### config.mk
export PLATFORM = asap7
export DESIGN_NAME = seg_scan_ctrl
export DESIGN_NICKNAME = d
export VERILOG_FILES = /design/src/rtl/seg_scan_ctrl.sv
export SDC_FILE = /design/constraint.sdc
export NUM_CORES = 1
export LEC_CHECK = 0
export BUFFER_PORTS_ARGS = -buffer_cell BUFx2_ASAP7_75t_R
export CELL_PAD_IN_SITES_DETAIL_PLACEMENT = 0
export CELL_PAD_IN_SITES_GLOBAL_PLACEMENT = 1
export CORE_MARGIN = 1.2
export CORE_UTILIZATION = 40
export CORNER = WC
export DETAILED_ROUTE_END_ITERATION = 12
export GPL_TIMING_DRIVEN = 0
export PLACE_DENSITY_LB_ADDON = 0.12
export SYNTH_ARGS = -nofsm -noshare
export SYNTH_HDL_FRONTEND = slang
export SYNTH_SLANG_ARGS = --single-unit
### constraint.sdc
# times in ps, capacitances in fF
create_clock -name clk -period 1213 [get_ports clk]
set_clock_uncertainty 5 [all_clocks]
set_input_delay 0 -clock clk [delete_from_list [all_inputs] [get_ports clk]]
set_output_delay 0 -clock clk [all_outputs]
set_load 2 [all_outputs]
### src/rtl/seg_scan_ctrl.sv
// Time-multiplexed scan controller for a 4-digit common-anode 7-segment display.
// Optional leading-zero suppression is compiled in with `define SEG_SCAN_LZ_BLANK_EN.
module seg_scan_ctrl #(
   parameter int DIGIT_CYC = 100000,
   parameter int BLANK_CYC = 1000
) (
   input  logic        clk,
   input  logic        rst,
   input  logic [15:0] digits,
   input  logic [3:0]  dp_in,
   input  logic [3:0]  en_mask,
   input  logic        load,
   output logic [6:0]  seg,
   output logic        dp,
   output logic [3:0]  an,
   output logic        frame_tick
);

   localparam int CW = (DIGIT_CYC > 1) ? $clog2(DIGIT_CYC) : 1;
   localparam logic [CW-1:0] CNT_LAST  = CW'(DIGIT_CYC - 1);
   localparam logic [CW-1:0] CNT_BLANK = CW'(BLANK_CYC);

   localparam logic [0:0] ST_BLANK = 1'b0;
   localparam logic [0:0] ST_DRIVE = 1'b1;

   logic [CW-1:0] cnt;
   logic [CW-1:0] cnt_next;
   logic [1:0]    idx;
   logic [0:0]    state;
   logic [0:0]    state_next;
   logic          wrapped;
   logic          slot_end;
   logic          boundary;

   logic [15:0]   act_digits;
   logic [3:0]    act_dp;
   logic [3:0]    act_en;
   logic [15:0]   pend_digits;
   logic [3:0]    pend_dp;
   logic [3:0]    pend_en;
   logic          pend_valid;

   logic [3:0]    show_en;
   logic [3:0]    cur_val;
   logic          lit;

   function automatic logic [6:0] decode(input logic [3:0] v);
      case (v)
         4'h0:    decode = 7'b0111111;
         4'h1:    decode = 7'b0000110;
         4'h2:    decode = 7'b1011011;
         4'h3:    decode = 7'b1001111;
         4'h4:    decode = 7'b1100110;
         4'h5:    decode = 7'b1101101;
         4'h6:    decode = 7'b1111101;
         4'h7:    decode = 7'b0000111;
         4'h8:    decode = 7'b1111111;
         4'h9:    decode = 7'b1101111;
         4'hA:    decode = 7'b1110111;
         4'hB:    decode = 7'b1111100;
         4'hC:    decode = 7'b0111001;
         4'hD:    decode = 7'b1011110;
         4'hE:    decode = 7'b1111001;
         default: decode = 7'b1110001;
      endcase
   endfunction

   assign slot_end   = (cnt == CNT_LAST);
   assign boundary   = slot_end && (idx == 2'd3);
   assign cnt_next   = slot_end ? '0 : cnt + 1'b1;
   assign state_next = (cnt_next < CNT_BLANK) ? ST_BLANK : ST_DRIVE;

   // wrapped marks the first internal cycle of a frame that followed a real 3->0 wrap,
   // so the very first frame after reset produces no frame_tick.
   always_ff @(posedge clk) begin
      if (rst) begin
         cnt     <= '0;
         idx     <= 2'd0;
         state   <= ST_BLANK;
         wrapped <= 1'b0;
      end else begin
         cnt     <= cnt_next;
         state   <= state_next;
         wrapped <= boundary;
         if (slot_end) begin
            idx <= idx + 1'b1;
         end
      end
   end

   // Active values only change on the frame boundary; a load in that very cycle bypasses pending.
   always_ff @(posedge clk) begin
      if (rst) begin
         act_digits  <= '0;
         act_dp      <= '0;
         act_en      <= '0;
         pend_digits <= '0;
         pend_dp     <= '0;
         pend_en     <= '0;
         pend_valid  <= 1'b0;
      end else if (load && boundary) begin
         act_digits <= digits;
         act_dp     <= dp_in;
         act_en     <= en_mask;
         pend_valid <= 1'b0;
      end else begin
         if (boundary && pend_valid) begin
            act_digits <= pend_digits;
            act_dp     <= pend_dp;
            act_en     <= pend_en;
            pend_valid <= 1'b0;
         end
         if (load) begin
            pend_digits <= digits;
            pend_dp     <= dp_in;
            pend_en     <= en_mask;
            pend_valid  <= 1'b1;
         end
      end
   end

`ifdef SEG_SCAN_LZ_BLANK_EN
   logic above_off;

   // Walk down from the top digit; a zero without dp is hidden only while everything above is dark.
   always_comb begin
      show_en   = act_en;
      above_off = 1'b1;
      for (int k = 3; k >= 1; k--) begin
         if (above_off && (act_digits[4*k +: 4] == 4'd0) && !act_dp[k]) begin
            show_en[k] = 1'b0;
         end
         above_off = !show_en[k];
      end
   end
`else
   assign show_en = act_en;
`endif

   assign cur_val = act_digits[{idx, 2'b00} +: 4];
   assign lit     = (state == ST_DRIVE) && show_en[idx];

   always_ff @(posedge clk) begin
      if (rst) begin
         an         <= 4'b1111;
         seg        <= 7'b1111111;
         dp         <= 1'b1;
         frame_tick <= 1'b0;
      end else begin
         an         <= lit ? ~(4'b0001 << idx) : 4'b1111;
         seg        <= lit ? ~decode(cur_val) : 7'b1111111;
         dp         <= lit ? ~act_dp[idx] : 1'b1;
         frame_tick <= wrapped;
      end
   end

endmodule

==> impl_metrics.ini, run 1 <==
[layout]
diodes = 0
layout_common_cells = 169 x BUFx2, 83 x DFFHQNx1, 68 x NAND2x1
layout-drive-gt1-share_pct = 46.17
fin_nets = 622
layout_commonest_cell = BUFx2
area_growth_syn_to_layout_pct = 17.91

[route]
wl_m2_um = 528
dr.max_layer_used = M5
drt_iter0_drc = 97
firstDrtPassIters = 4
wire_per_inst_um = 1.658
wl_m4_um = 59
postRouteAntennaNets = 0
drc = 0
routed-wl-m3_um = 527
wirelength_um = 1144
vias = 4247
detail_route.vias_per_cell = 6.155

[logic_synthesis]
synth-simple-area-share_pct = 21.60
ys_types = 28
synth_area_um2 = 61.37
ys_ff_latch = 83
avgSynthCellArea_um2 = 0.1240
syn-num-nets = 522
yosysSeqAreaShare_pct = 39.44
synthAdderAreaFrac_pct = 0
netlist.area_leader.share_pct = 39.44
synth_comb_area_leader = compound AO/OA/AOI/OAI gates
synth-xor-area-share_pct = 1.568
async_flop_share_pct = 0
synth_area_leaders = DFFHQNx1 39%, OA211x2 13%, NAND2x1 9.7%
synthCells = 495
synth-compound-area-share_pct = 22.88
yosys_most_used_dff = DFFHQNx1
yosysTopAreaCell = DFFHQNx1
synth_warnings = 1

[global_routing]
grt_max_degree = 13
grt_first_pass_wirelength_um = 1868
grt_pass1_vias = 4012
grtUsageTotal_pct = 6.711
overflow = 0

[clock_network]
clockRootBuffer = BUFx4
cts.htree.levels = 3
cts_tree = done
cts_setup_buffers = 0
clk_pin_slew_ps = 37
clock_latency_ps = 94
cts_buffer_depth = 2
cts.sinks = 83
numCtsBuffers = 9

[die]
die_x_um = 14.79
initial_core_util_pct = 41.02
dieArea_um2 = 218.6
boundaryPins = 40
die_h_um = 14.79
placementRows = 45
core_area_um2 = 149.6

[setup_path]
endpoint_kind = flip-flop
startpoint = cnt[0]
rr_worst_depth = 9
worstReg2RegStart = cnt[0]
cp-start-kind = flip-flop
crit_fanout = 10
crit_type = flip-flop to flip-flop
cpPeakStageDelay_ps = 111
r2r-end = act_digits[12]
arrival_ps = 645
slowest_stage = DFFHQNx1
required_ps = 1284
cp_common_cell = BUFx2
endpoint = act_digits[12]
crit_chain = OR5x1, OR4x1, BUFx2, OR3x1, BUFx3, BUFx6f, AOI22x1, OA211x2, BUFx2
r2r_slack_ps = 640

[sta]
finalSetupViolCount = 0
tightest_slew_ps = 102.3
fmax_mhz = 1744
finalCritPeriodShare_pct = 47.27
rsz0062_at_grt = false
finalSetupTns_ps = 0
hold_viol = 0
worst_slew_margin_rel_pct = 68.03
period_minus_slack_ps = 573.4
drv_slew = 0

[pwr]
p_leak_nw = 972.3
max-vdd-ir-drop_mv = 0.4893
total_power_uw = 122.0
power_density_mw_per_mm2 = 1686

[run]
cap_violations = 0

[placed_design]
gp_congestion = 0.5274
hpwl_um = 824
numPortBuffers = 37

[min_path]
hold_path_depth = 5
hp-class = input pin to flip-flop

[status]
status = completed
==> worst max-delay path: cells and delay by family (launching register included) <==
family,cells,cell delay (ps)
simple gates,3,205
buf+inv,4,157
flops,1,111
compound gates,2,73
==> stage by stage <==
step                      worst slack (ps)  cells  area, um^2  util [%]  hold slack [ps]
after floorplan                      679.4    495       61.37         -            26.98
after global placement               643.4    622       66.69     44.58            34.47
after CTS                            640.1    687       72.14     48.23          0.03621
final                                639.6    690       72.36     48.37            3.989
after detailed placement             645.3    622       66.69     44.58            33.91
after global routing                 622.3    690       72.36     48.37            3.461
==> synthesized netlist by cell type, types with 5 or more instances <==
library cell   n
NOR2x1         8
AO21x1         5
BUFx2         76
AND3x1        16
NAND2x1       68
OR2x2          9
DFFHQNx1      83
AOI22x1       24
OR4x1         11
OR3x1         22
OAI21x1       12
OA211x2       66
AND2x2         7
INVx1         63
==> power breakdown <==
group | leakage, nW | internal [mW] | switching, mW
clock network | 32.3 | 0.0217 | 0.0208
registers | 228 | 0.0650 | 0.00133
logic | 712 | 0.00702 | 0.00512
==> worst min path at each step <==
stage	to	slack [ps]	from
detailed placement	frame_tick	34	rst
finish	idx[1]	4	rst
CTS	pend_digits[7]	0.04	digits[7]
floorplan	frame_tick	27	rst
global placement	frame_tick	34	rst
global route	idx[1]	3	rst
==> area by class of cell <==
type / instances / area (um^2)
Sequential cell: 83 / 24.20
Buffer: 81 / 6.153
Fill cell: 779 / 77.23
Inverter: 63 / 2.756
Multi-Input combinational cell: 268 / 28.26
Clock buffer: 16 / 1.881
Timing Repair Buffer: 89 / 6.488
Tap cell: 90 / 2.624
==> registers in the layout, indices dropped and copies added (netlist names), 2 cells and up <==
register	flops
an	4
act_en	4
idx	2
act_digits	16
pend_dp	4
seg	7
act_dp	4
pend_digits	16
cnt	17
pend_en	4
==> logic make-up after synthesis <==
kind of cell | after synthesis
compound gates | 115
flops | 83
buf+inv | 144
xor+xnor | 6
simple gates | 147
==> routing by layer <==
metal | vias up | GRT usage, %
M1 | 1827 | -
M2 | 2272 | 15.84
M3 | 121 | 12.63
M4 | 27 | 1.966
M5 | 0 | 2.302
M6 | 0 | 0
M7 | - | 0
==> timing repair <==
item                                   4_1_cts  5_1_grt
resized for setup                            0        0
endpoints found under the hold margin       40        3
hold buffers                                49        3
Note: power is estimated with default switching activity, not from simulation.
==> run 2: changes to the inputs <==
==> constraint.sdc (replaced) <==
# times in ps, capacitances in fF
create_clock -name clk -period 490 [get_ports clk]
set_clock_uncertainty 5 [all_clocks]
set_input_delay 0 -clock clk [delete_from_list [all_inputs] [get_ports clk]]
set_output_delay 0 -clock clk [all_outputs]
set_load 2 [all_outputs]
==> impl_metrics.ini, run 2 (synthesis gave the netlist of run 1 again) <==
[layout]
largest-register = cnt
largest_register_ffs = 17
area_growth_syn_to_layout_pct = 22.24
reg_top3 = cnt: 17 flops, act_digits: 16 flops, pend_digits: 16 flops
layout-drive-gt1-share_pct = 48.13
layout_common_cells = 157 x BUFx2, 83 x DFFHQNx1, 68 x NAND2x1
diodes = 0
fin_nets = 641
final_util_pct = 50.15
layout_commonest_cell = BUFx2
fin_cells = 705

[route]
drc = 0
firstDrtPassIters = 3
wire_per_inst_um = 1.739
postRouteAntennaNets = 0
drt_iter0_drc = 78
detail_route.vias_per_cell = 6.333
wirelength_um = 1226
vias = 4465

[clock_network]
clockRootBuffer = BUFx4
clock_latency_ps = 93
clk_pin_slew_ps = 36
cts.htree.levels = 3
cts_tree = done
numCtsBuffers = 9
cts.sinks = 83
cts_buffer_depth = 2

[placed_design]
numPortBuffers = 37
gp_congestion = 0.5285
hpwl_um = 828.9
dp.cells = 622
dp_slack_ps = -55.09

[sta]
holdWs_ps = 7.236
finalSetupTns_ps = -15.52
drv_slew = 0
hold_viol = 0
period_minus_slack_ps = 494.8
finalCritPeriodShare_pct = 101.0
worst_slew_margin_rel_pct = 66.48
rsz0062_at_grt = true
finalSetupViolCount = 7
setup_slack_ps = -4.759
tightest_slew_ps = 107.3
fmax_mhz = 2021

[setup_path]
cpPeakStageDelay_ps = 86
slowest_stage = OR5x1
r2r_slack_ps = -5
cp-start-kind = flip-flop
arrival_ps = 579
crit_fanout = 5
worstReg2RegStart = cnt[2]
startpoint = cnt[2]
endpoint_kind = flip-flop
crit_type = flip-flop to flip-flop
crit_chain = OR5x1, BUFx6f, OR4x2, OR3x1, AND3x1, OR4x1, AO221x1
required_ps = 575

[global_routing]
overflow = 0
grt_first_pass_wirelength_um = 1882
grt_max_degree = 12
grt_pass1_vias = 3994
grtUsageTotal_pct = 6.833

[pwr]
swShare_pct = 23.37
p_clk_share_pct = 30.0
p_leak_nw = 1041
max-vdd-ir-drop_mv = 1.245
seqPwrFrac_pct = 57.9
p_comb_share_pct = 12.1
netSwitchingPower_uw = 66.22
power.internal_uw = 216.2
power_density_mw_per_mm2 = 3778

[min_path]
worstHoldStart = rst
hp-class = input pin to flip-flop

[status]
status = finished with violations
violations = setup timing

[run]
cap_violations = 0

[die]
placementRows = 45
boundaryPins = 40
initial_core_util_pct = 41.02
die_x_um = 14.79
core_area_um2 = 149.6
die_h_um = 14.79
dieArea_um2 = 218.6
==> run 2: cell types whose count changed in the layout (fill, tap and decap cells not counted) <==
cell / delta
BUFx24: -1
OR4x2: +1
BUFx6f: +8
BUFx5: +1
BUFx12f: +5
AO21x2: +1
BUFx10: +1
BUFx4f: -1
BUFx2: -12
INVx1: -2
BUFx3: +14
OR4x1: -1
AO21x1: -1
INVx2: +2
==> run 2: worst max-delay path: cells and delay by family (launching register included) <==
kind            cells  cell delay [ps]
simple gates        5              319
flops               1               84
compound gates      1               48
buf+inv             1               34
==> run 2: power by group through the flow <==
| stage | combinational, mW | clock [mW] | sequential [mW] |
|---|---|---|---|
| after detailed placement | 0.0258 | 0 | 0.171 |
| after CTS | 0.0300 | 0.0864 | 0.164 |
| after floorplan | 0.0201 | 0 | 0.170 |
| after global placement | 0.0257 | 0 | 0.171 |
| final | 0.0342 | 0.0852 | 0.164 |
| after global routing | 0.0360 | 0.0917 | 0.164 |
==> run 2: layout make-up <==
cell class              count  area, um^2
flip-flops and latches     83       24.20
fillers                   791       74.58
clock buffers              12       1.268
plain buffers              58       5.453
inverters                  63       2.785
multi-input cells         268       28.29
well taps                  90       2.624
repair buffers            131       10.40
==> run 2: per-stage QoR <==
step           power, mW  cell area [um^2]
3_5_place_dp      0.1965             67.40
2_1_floorplan     0.1905             62.08
4_1_cts           0.2805             72.55
6_report          0.2834             75.01
3_3_place_gp      0.1963             67.40
5_1_grt           0.2918             75.01
==> run 2: worst paths after layout <==
kind                                   end  cells after the start
worst max-delay path                 state                      7
worst min-delay path                idx[1]                      5
worst max register to register       state                      7
worst min register to register  frame_tick                      2
==> run 2: what timing repair did <==
item	in CTS	in global routing
hold buffers	31	26
pin swaps	39	22
gates resized for setup	8	35
hold endpoints to repair	42	29
endpoints found under the setup margin	50	44
gates cloned	0	2
setup buffers	21	15
==> run 2: routing by layer <==
layer | wire (um) | share of wire, % | vias to the layer above | global-route usage, %
M4 | 70 | 5.7 | 29 | 1.985
M7 | 0 | 0 | - | 0
M3 | 576 | 47 | 144 | 12.95
M2 | 552 | 45 | 2431 | 16.12
M6 | 0 | 0 | 0 | 0
M5 | 27 | 2.2 | 0 | 2.245
M1 | - | - | 1861 | -
==> run 3: changes to the inputs <==
--- a/config.mk
+++ b/config.mk
@@ -13,7 +13,7 @@
 export CORNER = WC
 export DETAILED_ROUTE_END_ITERATION = 12
 export GPL_TIMING_DRIVEN = 0
-export PLACE_DENSITY_LB_ADDON = 0.12
+export PLACE_DENSITY_LB_ADDON = 0.08
 export SYNTH_ARGS = -nofsm -noshare
 export SYNTH_HDL_FRONTEND = slang
 export SYNTH_SLANG_ARGS = --single-unit
==> impl_metrics.ini, run 3 (synthesis gave the netlist of run 1 again) <==
[setup_path]
cp-start-kind = flip-flop
crit_chain = INVx1, OR4x1, OR4x1, OR3x1, BUFx6f, BUFx12f, AOI22x1, OA211x2
slowest_stage = DFFHQNx1
path_buf_inv = 3
rr_worst_depth = 8
required_ps = 558
r2r-end = act_digits[12]
crit_type = flip-flop to flip-flop
arrival_ps = 561
cp_common_cell = OR4x1
endpoint_kind = flip-flop
cpPeakStageDelay_ps = 102
crit_fanout = 7
worstReg2RegStart = cnt[6]
cp_top_family = simple AND/OR/NAND/NOR gates
r2r_slack_ps = -4

[sta]
fmax_mhz = 2026
worst_slew_margin_rel_pct = 67.53
rsz0062_at_grt = true
setup_slack_ps = -3.541
hold_viol = 0
tightest_slew_ps = 103.9
finalCritPeriodShare_pct = 100.7
period_minus_slack_ps = 493.5
finalSetupViolCount = 4
drv_slew = 0
finalSetupTns_ps = -5.367

[die]
dieArea_um2 = 218.6
die_h_um = 14.79
initial_core_util_pct = 41.02
core_area_um2 = 149.6
boundaryPins = 40
placementRows = 45
die_x_um = 14.79

[layout]
layout-drive-gt1-share_pct = 48.11
largest_register_ffs = 17
final_util_pct = 49.95
layout_commonest_cell = BUFx2
reg_top3 = cnt: 17 flops, act_digits: 16 flops, pend_digits: 16 flops
area_growth_syn_to_layout_pct = 21.76
largest-register = cnt
layout_common_cells = 160 x BUFx2, 83 x DFFHQNx1, 66 x OA211x2
diodes = 0
fin_nets = 631

[placed_design]
numPortBuffers = 37
hpwl_um = 831.5
gp_congestion = 0.5351
dp_slack_ps = -51.74

[clock_network]
cts.sinks = 83
cts_tree = done
clockRootBuffer = BUFx4
cts_buffer_depth = 2
numCtsBuffers = 9
clock_latency_ps = 94
cts.htree.levels = 3
clk_pin_slew_ps = 38

[status]
violations = setup timing
status = finished with violations

[global_routing]
grtUsageTotal_pct = 7.148
grt_max_degree = 13
grt_pass1_vias = 4152
grt_first_pass_wirelength_um = 1983
overflow = 0

[route]
detail_route.vias_per_cell = 6.232
postRouteAntennaNets = 0
drt_iter0_drc = 89
drc = 0
wl_m4_um = 75
wl_m2_um = 545
wirelength_um = 1226
firstDrtPassIters = 4
vias = 4356
routed-wl-m3_um = 574
wire_per_inst_um = 1.754

[pwr]
netSwitchingPower_uw = 69.15
p_comb_share_pct = 11.8
p_clk_share_pct = 31.7
max-vdd-ir-drop_mv = 1.285
total_power_uw = 290.3
p_leak_nw = 1020
power_density_mw_per_mm2 = 3885
power.internal_uw = 220.1
seqPwrFrac_pct = 56.5
swShare_pct = 23.82

[min_path]
worstHoldStart = digits[11]
min_to = act_digits[11]
hold_path_depth = 5
hp-class = input pin to flip-flop

[run]
cap_violations = 0
[run 3: power groups by stage]
| stage | clock, mW | combinational, mW | sequential, mW |
|---|---|---|---|
| floorplan | 0 | 0.0201 | 0.170 |
| global placement | 0 | 0.0257 | 0.171 |
| detailed placement | 0 | 0.0258 | 0.171 |
| CTS | 0.0942 | 0.0325 | 0.164 |
| global route | 0.0989 | 0.0363 | 0.164 |
| finish | 0.0919 | 0.0343 | 0.164 |
[run 3: how the worst max path moves through the flow]
stage               cells after the start    start  slack (ps)             end
global placement                       10  cnt[11]         -54  act_digits[10]
finish                                  8   cnt[6]          -4  act_digits[12]
global route                            8   cnt[6]         -18  act_digits[12]
floorplan                               7   cnt[1]         -22           state
CTS                                    10   cnt[6]         -29  act_digits[12]
detailed placement                     10  cnt[11]         -52  act_digits[10]
[run 3: final cells by class]
cell class,count,area (um^2)
timing repair buffer,131,10.56
clock inverter,1,0.07290
clock buffer,15,1.487
sequential,83,24.20
buffer,48,4.534
tap,90,2.624
inverter,63,2.785
multi-input combinational,268,28.46
fill,792,74.87
[run 3: through the flow]
step / cells / cell area [um^2] / hold WS [ps]
2_1_floorplan: 495 / 62.08 / 26.98
3_3_place_gp: 622 / 67.40 / 33.68
3_5_place_dp: 622 / 67.40 / 33.90
4_1_cts: 705 / 74.21 / 0.1183
5_1_grt: 699 / 74.72 / 0.07279
6_report: 699 / 74.72 / 0.9912
[run 3: timing repair]
| item | 4_1_cts | 5_1_grt |
|---|---|---|
| setup endpoints to repair | 52 | 50 |
| setup buffers | 18 | 11 |
| hold buffers | 51 | 13 |
| endpoints found under the hold margin | 49 | 19 |
| cloned | 0 | 2 |
| pin swaps | 21 | 34 |
| resized for setup | 11 | 27 |
[run 3: worst reg2reg max path, delay by kind of cell, from the launching register on]
family	cells	stage delay, ps
flops	1	102
compound gates	2	72
simple gates	3	199
buf+inv	3	95
[run 3: layer usage]
layer	GRT usage [%]	part of all wire (%)
M2	16.86	44
M3	13.65	47
M4	1.893	6.1
M5	2.398	2.5
M6	0	0
M7	0	0
